### config.mk
export PLATFORM = asap7
export DESIGN_NAME = pot_scan
export DESIGN_NICKNAME = d
export VERILOG_FILES = /design/src/rtl/pot_scan_pkg.sv /design/src/rtl/pot_hyst_cmp.sv /design/src/rtl/pot_scan.sv
export SDC_FILE = /design/constraint.sdc
export NUM_CORES = 1
export LEC_CHECK = 0
export BUFFER_PORTS_ARGS = -buffer_cell BUFx3_ASAP7_75t_R
export CORE_ASPECT_RATIO = 1.1
export CORE_UTILIZATION = 40
export CORNER = TC
export CTS_CLUSTER_SIZE = 24
export DETAILED_ROUTE_END_ITERATION = 10
export SETUP_SLACK_MARGIN = 50.0
export SLEW_MARGIN = 40
export SYNTH_ARGS = -nofsm -noshare
export SYNTH_HDL_FRONTEND = slang
export SYNTH_SLANG_ARGS = --single-unit
export TNS_END_PERCENT = 100
### constraint.sdc
# times in ps, capacitances in fF
create_clock -name clk -period 640 [get_ports clk]
set_input_delay 128 -clock clk [delete_from_list [all_inputs] [get_ports clk]]
set_output_delay 128 -clock clk [all_outputs]
set_load 3 [all_outputs]
### src/rtl/pot_scan_pkg.sv
// Shared types and defaults for the potentiometer scanner.
// No logic; FSM state encoding and default parameter values only.
package pot_scan_pkg;

   typedef enum logic [1:0] {
      IDLE = 2'd0,
      STRT = 2'd1,
      WAIT = 2'd2
   } state_t;

   localparam logic [17:0] DEF_CH_MAP  = {3'd7, 3'd4, 3'd3, 3'd2, 3'd1, 3'd0};
   localparam int          DEF_TMO_CYC = 1024;
   localparam int          DEF_HYST    = 4;

endpackage

### src/rtl/pot_hyst_cmp.sv
// Deadband compare: write enable when the slot is empty or |res - stored| > HYST.
// Purely combinational, zero latency; no handshake.
module pot_hyst_cmp
   import pot_scan_pkg::*;
#(
   parameter int RES_W = 12,
   parameter int HYST  = DEF_HYST
) (
   input  logic [RES_W-1:0] res,
   input  logic [RES_W-1:0] stored,
   input  logic             vld,
   output logic             wr_en
);

   localparam logic [RES_W:0] HYST_L = (RES_W+1)'(HYST);

   logic [RES_W:0] diff;

   always_comb begin
      if (res >= stored) diff = {1'b0, res} - {1'b0, stored};
      else               diff = {1'b0, stored} - {1'b0, res};
      wr_en = !vld || (diff > HYST_L);
   end

endmodule

### src/rtl/pot_scan.sv
// Round-robin ADC scanner storing one filtered value per potentiometer slot.
// Results land one cycle after cnv_cmplt; a silent ADC is abandoned after TMO_CYC WAIT cycles.
module pot_scan
   import pot_scan_pkg::*;
#(
   parameter int                      NUM_CH  = 6,
   parameter int                      RES_W   = 12,
   parameter int                      CH_W    = 3,
   parameter logic [NUM_CH*CH_W-1:0]  CH_MAP  = DEF_CH_MAP,
   parameter int                      HYST    = DEF_HYST,
   parameter int                      TMO_CYC = DEF_TMO_CYC
) (
   input  logic                    clk,
   input  logic                    rst,
   input  logic                    en,
   input  logic                    cnv_cmplt,
   input  logic [RES_W-1:0]        res,
   output logic                    strt_cnv,
   output logic [CH_W-1:0]         chnnl,
   output logic [NUM_CH*RES_W-1:0] pot,
   output logic [NUM_CH-1:0]       pot_vld,
   output logic [NUM_CH-1:0]       upd,
   output logic                    timeout_err
);

   localparam int IDX_W = $clog2(NUM_CH);
   localparam int TMO_W = $clog2(TMO_CYC);
   localparam logic [IDX_W-1:0] LAST_IDX = IDX_W'(NUM_CH - 1);
   localparam logic [TMO_W-1:0] TMO_LAST = TMO_W'(TMO_CYC - 1);

   state_t           state_q, state_d;
   logic [IDX_W-1:0] idx_q;
   logic [TMO_W-1:0] tmo_cnt_q;
   logic [RES_W-1:0] pot_q  [NUM_CH];
   logic [CH_W-1:0]  ch_map [NUM_CH];
   logic             wr_en, tmo_hit, in_wait, conv_done, conv_tmo;

   for (genvar i = 0; i < NUM_CH; i++) begin : g_slot
      assign ch_map[i]               = CH_MAP[i*CH_W +: CH_W];
      assign pot[i*RES_W +: RES_W]   = pot_q[i];
   end

   assign tmo_hit = (tmo_cnt_q == TMO_LAST);
   // Force slot 0's channel while reset is held so the mux never shows a stale select.
   assign chnnl   = rst ? ch_map[0] : ch_map[idx_q];

   pot_hyst_cmp #(.RES_W(RES_W), .HYST(HYST)) u_hyst (
      .res    (res),
      .stored (pot_q[idx_q]),
      .vld    (pot_vld[idx_q]),
      .wr_en  (wr_en)
   );

   always_ff @(posedge clk) begin
      if (rst) state_q <= IDLE;
      else     state_q <= state_d;
   end

   always_comb begin
      state_d = state_q;
      case (state_q)
         IDLE:    if (en) state_d = STRT;
         STRT:    state_d = WAIT;
         WAIT:    if (conv_done || conv_tmo) state_d = en ? STRT : IDLE;
         default: state_d = IDLE;
      endcase
   end

   always_comb begin
      strt_cnv  = (state_q == STRT);
      in_wait   = (state_q == WAIT);
      conv_done = in_wait && cnv_cmplt;
      // A completion in the final WAIT cycle takes priority over the timeout.
      conv_tmo  = in_wait && !cnv_cmplt && tmo_hit;
   end

   always_ff @(posedge clk) begin
      if (rst) begin
         idx_q       <= '0;
         tmo_cnt_q   <= '0;
         pot_vld     <= '0;
         upd         <= '0;
         timeout_err <= 1'b0;
         for (int i = 0; i < NUM_CH; i++) pot_q[i] <= '0;
      end else begin
         upd <= '0;
         if (strt_cnv)     tmo_cnt_q <= '0;
         else if (in_wait) tmo_cnt_q <= tmo_cnt_q + TMO_W'(1);
         if (conv_done && wr_en) begin
            pot_q[idx_q]   <= res;
            pot_vld[idx_q] <= 1'b1;
            upd[idx_q]     <= 1'b1;
         end
         if (conv_tmo) timeout_err <= 1'b1;
         if (conv_done || conv_tmo) idx_q <= (idx_q == LAST_IDX) ? '0 : idx_q + IDX_W'(1);
      end
   end

endmodule

# After elaboration in Yosys (flattened, before gate mapping)
# Memories as Yosys holds them, arrays and structs flattened. A register that Yosys moved wholly into a read port is not among the register bits.
# Index checks and enable logic that the tools add are counted.
# classes
add_sub_neg,4
order_cmp,5
n_eq_ne,6
muxes,23
bitwise,3
reduce_logical,14
# ops
cell,count
12-bit by 12-bit subtractor with 13-bit output,2
3-bit two-way mux,7
"13-bit by 3-bit greater-than comparator with 1-bit output, second input constant",1
13-bit two-way mux,1
12-bit >= comparator,1
12-bit two-way mux,1
12-bit OR reduction,1
"10-bit by 1-bit adder with 10-bit output, second input constant",1
"10-bit == test, second input constant",1
1-bit two-way mux,9
6-bit OR,1
2-bit case mux with 3 select lines,1
1-bit logical AND,5
"4-bit >= comparator, second input constant",1
"3-bit by 4-bit < comparator with 1-bit output, second input constant",1
2-bit two-way mux,2
3-bit inverter with 4-bit output,1
2-bit OR reduction,2
"3-bit by 1-bit adder with 3-bit output, second input constant",1
1-bit binary-select mux with 3-bit select,1
1-bit demux with 3-bit select,1
"3-bit == test, second input constant",1
"3-bit by 1-bit >= comparator with 1-bit output, second input constant",1
"2-bit by 1-bit == test with 1-bit output, second input constant",1
other kinds (8),10
# totals
reg_bits,28
ram_bits,72
rom_bits,24
wordCells,63
mem_count,2
# memory_table
memory,depth,width,rd,rd_ports_with_merged_regs,wr,line_no,source
pot_q,6,12,7,1,6,pot_scan.sv:34,logic [RES_W-1:0] pot_q [NUM_CH];
(no name shown),8,3,1,0,0,pot_scan.sv:45,assign chnnl = rst ? ch_map[0] : ch_map[idx_q];

# Longest topological paths before layout
# Gate-level depths: netlist of run 1.
# logic_depth
word_depth,10
mapped_depth,20

# By module
# A second synthesis of run 1 with hierarchy kept.
# unflattened
cells_unflattened,931
area_unflattened_um2,109.292
# modules_own_cells
module,n_inst,cells_per_inst,area_per_inst_um2,seq_area_each_um2
pot_scan,1,763,90.702,37.033
pot_hyst_cmp,1,168,18.590,0.000

# Worst setup path before layout of run 1
# OpenSTA, ideal clock, no wires.
# synth_timing
path_type,register to register
from,register with a tool-made name
to,memory pot_q[5][11]
setup_ps,21.4
t_arrival_ps,579.9
t_required_ps,618.6
slack_ps,38.8
stages_incl_launch_ff,18
path_buffers,4
synth_period_minus_slack_ps,601.2
path_cell_list,DFFHQNx1 -> BUFx3 -> NOR2x2 -> OA211x2 -> AOI21x1 -> AND2x4 -> XNOR2x2 -> OR4x1 -> OR4x1 -> BUFx6f -> AO22x2 -> AO21x1 -> AO211x2 -> OR5x1 -> BUFx6f -> AO21x1 -> BUFx6f -> OAI22x1
# synth_rtl
item,line_no
"end, declared",pot_scan.sv:34

==> run_results.csv, run 1 <==
group,metric,value,unit
worst_setup_path,critical_path.startpoint_type,"flop",
clock_tree,path_clk_slew,14,ps
sta,number_of_failing_hold_endpoints_at_the_final_stage,0,
logic_synthesis,yosys_most_used_dff,"DFFHQNx1",
placement,buffer_ports.inserted,104,
die,chipHeight,19.1,um
worst_setup_path,timing.critical_path.slowest_cell_delay,84,ps
pwr,design_power,0.000632,W
drt,firstDrtPassIters,4,
finish,layout.nets,1015,
drt,ant_nets,0,
grt,gr-total-overflow,0,
grt,grt_first_pass_wirelength,3.90,mm
pwr,comb_power_share,13.7,%
sta,timing.clock.skew,5.16,ps
grt,grt_pass1_vias,7280,
die,initial_utilization,40.3,%
drt,detailroute.wirelength.m4,216,um
drt,detailedRoute.firstIterationViolations,137,
logic_synthesis,yosysSeqAreaShare,34.9,%
sta,grt_setup_unrepaired,"true",
die,floorplan.rows,63,
pwr,share_of_total_power_in_sequential_cells,38.1,%
pwr,power.leakage,141,nW
pwr,peakVddDrop,1940,uV
pwr,power_switching_share,23.1,%
worst_setup_path,worstSetupPathType,"reg -> reg",
die,core_area,264,sq um
logic_synthesis,synthesis.nets,886,
finish,antenna_cells_inserted,0,
sta,worst_hold_slack,51.1,ps
worst_setup_path,cp_max_fo,14,
pwr,power-per-cell-area,4950,nW/um^2
grt,maximum_number_of_pins_on_one_net_before_global_route_repair,41,
worst_setup_path,worst-endpoint-arrival,699,ps
worst_setup_path,internal_reg_to_reg_setup_slack,11,ps
worst_setup_path,critical_path.n_buffers_inverters,5,
clock_tree,cts_root_buf,"BUFx4",
finish,postLayoutCellArea,128,sq um
clock_tree,tritoncts.num_buffers,17,
clock_tree,ctsHoldBuffers,0,
logic_synthesis,post_synthesis_cells,870,
logic_synthesis,syn_area_per_cell,0.122,sq um
die,die_area,335,sq um
sta,final-max-slew-violation-count,0,
logic_synthesis,synth_top_area_share,34.9,%
sta,finalCritPeriodShare,98.3,%
clock_tree,clock_sinks,127,
clock_tree,cts_max_level,4,
worst_setup_path,worst_setup_path_end_kind,"flop",
hold_path,min_path_type,"reg -> reg",
die,die_w,17.5,um
drt,drt_wl_total,2.61,mm
placement,place_ws,-1.26,ps
clock_tree,clock_tree.buffer_depth,2,
grt,grt_util_all_layers,9.35,%
logic_synthesis,synth_commonest_cells,"DFFHQNx1, INVx1, AO21x1",
sta,slew_headroom,37.5,%
logic_synthesis,synth_warnings,1,
sta,report.final.setup_viol,0,
sta,layout_min_cycle_time,629,ps
placement,place_inst,1078,
clock_tree,cts_tree,"built",
die,io_pins,105,
drt,m3WireLength,1.30,mm
logic_synthesis,synth.largest_area_cell,"DFFHQNx1",
finish,layout-drive-gt1-share,32.4,%
worst_setup_path,timing.critical_path.max_delay_family,"compound AO/OA/AOI/OAI gates",
sta,worst-slew-pin-transition,200,ps
drt,wire_per_inst,2.29,um
placement,hpwl_after_detailed_placement,1.98,mm
drt,routed-via-count,8286,
logic_synthesis,synth_register_bits,127,
worst_setup_path,critical_path_required,710,ps
logic_synthesis,yosys.cell_count.top_type,"DFFHQNx1",
worst_setup_path,crit_chain,"BUFx12f, BUFx6f, BUFx4f, NOR2x1, AO21x1, AOI21x1, AO21x1, MAJx2, AOI211x1, OR4x2, AO22x2, AO21x1, AO211x2, OR5x1, BUFx3, NAND2x1, BUFx6f, AO21x1",
placement,detailed_place.area,117,sq um
worst_setup_path,r2r-end,"pot_q[0][7]",
pwr,switching_power,0.000146,W
finish,fin_cells,1138,
worst_setup_path,worstRegToRegCells,18,
drt,m2_length,1.03,mm
run_status,outcome,"completed",
logic_synthesis,fraction_of_registers_with_async_set_or_reset_after_synthesis,0,%
clock_tree,clk-insertion-delay-late,84,ps
logic_synthesis,synth_cell_type_count,47,
pwr,power.internal,0.000486,W
worst_setup_path,worst_path_max_delay_cell,"DFFHQNx3",
placement,gp_routability_congestion,0.575,
worst_setup_path,critical_path.endpoint,"pot_q[0][7]",
sta,fin_ws,11.0,ps
logic_synthesis,mappedNetlistArea,106,sq um
sta,max_clock_freq,1590,MHz
worst_setup_path,crit_top_cell,"AO21x1",
drt,drc,0,
drt,avgViaCountPerCell,7.28,
worst_setup_path,timing.critical_path.depth,18,
logic_synthesis,synthTopCellsByArea,"DFFHQNx1, AO21x1, NOR2x1",
finish,areaGrowthSynthToFinish,20.2,%
job,max_cap_viol_count,0,
pwr,clk_pwr_share,48.2,%
## cells in the final DEF, fill, tap and decap left out, drive strengths merged, types with 6 or more instances in the layout
cell type / count
NAND2: 58
AOI21: 12
AO32: 21
OR4: 6
OR3: 23
INV: 121
BUF: 198
XNOR2: 11
DFFHQN: 127
NOR2: 94
AND3: 68
AND2: 16
OAI22: 24
OR2: 9
OA21: 24
OA211: 24
MAJ: 18
AO21: 104
OAI21: 18
## per-stage QoR
stage          setup TNS [ps]  util [%]
2_1_floorplan               0         -
3_3_place_gp            -6.80      44.1
3_5_place_dp            -9.93      44.4
4_1_cts                     0      47.4
5_1_grt                 -5.60      48.4
6_report                    0      48.4
## power by group through the flow
stage / Clock (W) / Sequential (W) / Combinational (W)
2_1_floorplan: 0 / 0.000247 / 0.0000696
6_report: 0.000305 / 0.000241 / 0.0000863
5_1_grt: 0.000315 / 0.000241 / 0.0000900
4_1_cts: 0.000307 / 0.000241 / 0.0000827
3_5_place_dp: 0 / 0.000248 / 0.0000804
3_3_place_gp: 0 / 0.000248 / 0.0000803
## state kept, by name, indices dropped and copies added, names as in the netlist, named ones only
name         count
idx_q            3
pot_q           96
pot_vld          6
state_q          2
timeout_err      1
tmo_cnt_q       10
upd              6
## area by class of cell
type / count / area [sq um]
clock inverters: 2 / 0.146
multi-input cells: 566 / 58.6
fillers: 1377 / 136
repair buffers: 168 / 16.6
inverters: 119 / 5.29
clock buffers: 30 / 6.37
well taps: 126 / 3.67
flip-flops and latches: 127 / 37.1
## what timing repair did
item | CTS | global route
gates cloned | 1 | 3
endpoints found under the setup margin | 84 | 84
setup buffers | 7 | 17
pin swaps | 3 | 29
resized for setup | 13 | 21
## metal layers
metal  share of wire, %  GRT usage, %
M6                    0             0
M4                  8.3          2.35
M7                    0             0
M3                   50          18.9
M2                   39          21.8
M5                  2.6          2.46
## cell families (layout without fill, tap and decap cells)
kind of cell | count (synthesis) | after routing | synth area share (%)
and+or+nand+nor | 292 | 293 | 25.4
AOI/OAI and AO/OA | 242 | 243 | 25.0
buffers and inverters | 179 | 319 | 10.7
DFF | 127 | 127 | 34.9
adders and majority gates | 18 | 18 | 2.22
xor gates and xnor gates | 12 | 12 | 1.83
## worst min path at each step
stage | start | endpoint | slack [ps] | cells after the start
finish | pot_q[5][10] | pot_q[5][10] | 51 | 1
floorplan | pot_vld[3] | pot_vld[3] | 50 | 1
global route | pot_vld[1] | pot_vld[1] | 53 | 1
CTS | pot_vld[2] | pot_vld[2] | 52 | 1
detailed placement | pot_vld[2] | pot_vld[2] | 52 | 1
global placement | pot_vld[2] | pot_vld[2] | 51 | 1
No activity file was read; power rests on OpenSTA's default activity.
==> run 2: changes to the inputs <==
==> constraint.sdc (replaced) <==
# times in ps, capacitances in fF
create_clock -name clk -period 640 [get_ports clk]
set_input_delay 32 -clock clk [delete_from_list [all_inputs] [get_ports clk]]
set_output_delay 32 -clock clk [all_outputs]
set_load 3 [all_outputs]
==> run 2 against run 1 <==
Effect of this change:
- clock-buffer cell count decreased by 7
- sequential share of layout area decreased by 1.1 points
- non-clock buffer count rose by 44
- die area is the same
- total power is 0.52% lower
- global-route usage up 0.48 points
- critical path type unchanged
==> run_results.csv, run 2 (synthesized netlist as in run 1, its figures left out) <==
group,metric,value,unit
hold_path,min_path_type,"in -> reg",
finish,mostFrequentLayoutCell,"BUFx3",
sta,worst-slew-pin-transition,170,ps
worst_setup_path,critical_path_required,705,ps
worst_setup_path,r2r-end,"pot_q[3][5]",
sta,number_of_failing_hold_endpoints_at_the_final_stage,0,
grt,maximum_number_of_pins_on_one_net_before_global_route_repair,40,
worst_setup_path,worstRegToRegCells,17,
drt,m2_length,1.09,mm
hold_path,hold_path_startpoint,"res[6]",
clock_tree,cts_tree,"built",
clock_tree,clock_tree.buffer_depth,2,
worst_setup_path,worstSetupPathType,"reg -> reg",
drt,drt_wl_total,2.74,mm
sta,fin_ws,14.3,ps
clock_tree,tritoncts.num_buffers,17,
worst_setup_path,timing.critical_path.slowest_cell_delay,79,ps
die,initial_utilization,40.3,%
pwr,power.leakage,148,nW
worst_setup_path,internal_reg_to_reg_setup_slack,14,ps
finish,layout-drive-gt1-share,35.7,%
finish,largest_reg_flops,96,
drt,ant_nets,0,
die,core_area,264,sq um
hold_path,whs_endpoint,"pot_q[4][6]",
worst_setup_path,worst-endpoint-arrival,690,ps
worst_setup_path,critical_path.startpoint_type,"flop",
finish,areaGrowthSynthToFinish,24.8,%
finish,fin_cells,1184,
clock_tree,cts_max_level,4,
placement,buffer_ports.inserted,104,
drt,detailedRoute.firstIterationViolations,139,
sta,layout_min_cycle_time,626,ps
finish,mostFrequentLayoutCells,"BUFx3, DFFHQNx1, INVx1",
die,io_pins,105,
drt,routed-via-count,8428,
worst_setup_path,worst_setup_path_end_kind,"flop",
die,die_w,17.5,um
drt,m3WireLength,1.38,mm
pwr,peakVddDrop,2000,uV
worst_setup_path,worst_path_max_delay_cell,"DFFHQNx3",
die,die_area,335,sq um
finish,antenna_cells_inserted,0,
sta,finalCritPeriodShare,97.8,%
worst_setup_path,crit_top_cell,"BUFx6f",
grt,grt_first_pass_wirelength,4.09,mm
drt,firstDrtPassIters,4,
grt,gr-total-overflow,0,
finish,layout.nets,1061,
sta,final-max-slew-violation-count,0,
grt,grt_pass1_vias,7575,
clock_tree,clk-insertion-delay-late,85,ps
hold_path,hold_depth,3,
sta,grt_setup_unrepaired,"true",
finish,fillers,1421,
sta,slew_headroom,46.9,%
die,chipHeight,19.1,um
placement,hpwl_after_detailed_placement,1.97,mm
finish,registers.top_by_ff_count,"pot_q",
placement,place_inst,1073,
worst_setup_path,cp_max_fo,9,
sta,timing.clock.skew,7.03,ps
pwr,power-per-cell-area,4740,nW/um^2
clock_tree,cts_root_buf,"BUFx4",
grt,grt_util_all_layers,9.82,%
worst_setup_path,crit_chain,"BUFx12f, BUFx4f, NAND2x1, OA211x2, AOI21x1, AND2x4, XNOR2x2, OR4x1, OR4x2, AO22x2, AO21x1, AO211x2, OR5x1, BUFx6f, AO21x2, BUFx6f, OAI22x1",
clock_tree,clock_sinks,127,
placement,gp_routability_congestion,0.553,
die,floorplan.rows,63,
job,max_cap_viol_count,0,
placement,place_ws,-4.78,ps
drt,wire_per_inst,2.31,um
drt,detailroute.wirelength.m4,204,um
finish,reg.largest.list,"pot_q x96, tmo_cnt_q x10",
clock_tree,path_clk_slew,15,ps
sta,max_clock_freq,1600,MHz
sta,report.final.setup_viol,0,
run_status,outcome,"completed",
drt,drc,0,
drt,avgViaCountPerCell,7.12,
==> run 2: how the worst max path moves through the flow <==
stage	to	slack, ps	cells after the start
after detailed placement	pot_q[5][7]	-5	16
after global placement	pot_q[5][7]	-2	16
final	pot_q[3][5]	14	17
after floorplan	pot_q[5][11]	48	18
after global routing	pot_q[0][5]	3	18
after CTS	pot_q[0][3]	23	17
==> run 2: metal layers <==
layer	GRT usage (%)	part of all wire [%]	vias to the layer above
M2	22.9	40	4573
M6	0	0	0
M1	-	-	3305
M4	2.22	7.4	86
M3	20.2	50	464
M5	2.29	2.5	0
M7	0	0	-
==> run 2: power by group <==
| part | internal (W) | switching, W |
|---|---|---|
| registers | 0.000238 | 0.00000200 |
| logic | 0.0000439 | 0.0000484 |
| clock network | 0.000186 | 0.000111 |
==> run 2: per-stage QoR <==
| stage | hold slack [ps] | power (W) | cell area, sq um | util [%] | TNS (ps) |
|---|---|---|---|---|---|
| after floorplan | 38.9 | 0.000317 | 106 | - | 0 |
| after global placement | 51.3 | 0.000328 | 116 | 44.0 | -11.5 |
| after detailed placement | 51.9 | 0.000328 | 117 | 44.3 | -93.1 |
| after CTS | 0.0148 | 0.000628 | 130 | 49.5 | 0 |
| after global routing | 0.237 | 0.000642 | 133 | 50.3 | 0 |
| final | 2.87 | 0.000629 | 133 | 50.3 | 0 |
==> run 2: cell type report <==
class	instances	area (sq um)	area share [%]
Multi-Input combinational cell	568	59.1	44.6
Sequential cell	127	37.1	27.9
Timing Repair Buffer	212	20.8	15.7
Clock buffer	23	5.35	4.03
Inverter	119	5.26	3.97
Tap cell	126	3.67	2.77
Clock inverter	9	1.34	1.01
==> run 2: timing repair <==
item | in CTS | in global routing
pin swaps | 16 | 17
hold buffers | 30 | 1
endpoints found under the hold margin | 99 | 1
resized for setup | 37 | 11
gates cloned | 7 | 4
setup buffers | 26 | 11
endpoints found under the setup margin | 84 | 84
==> run 2: worst max-delay path: cells and delay by family (launching register included) <==
kind                   cells  cell delay [ps]
buffers and inverters      4              100
XOR/XNOR                   1               36
AND/OR/NAND/NOR            5              194
flip-flops                 1               79
AO/OA/AOI/OAI              7              186
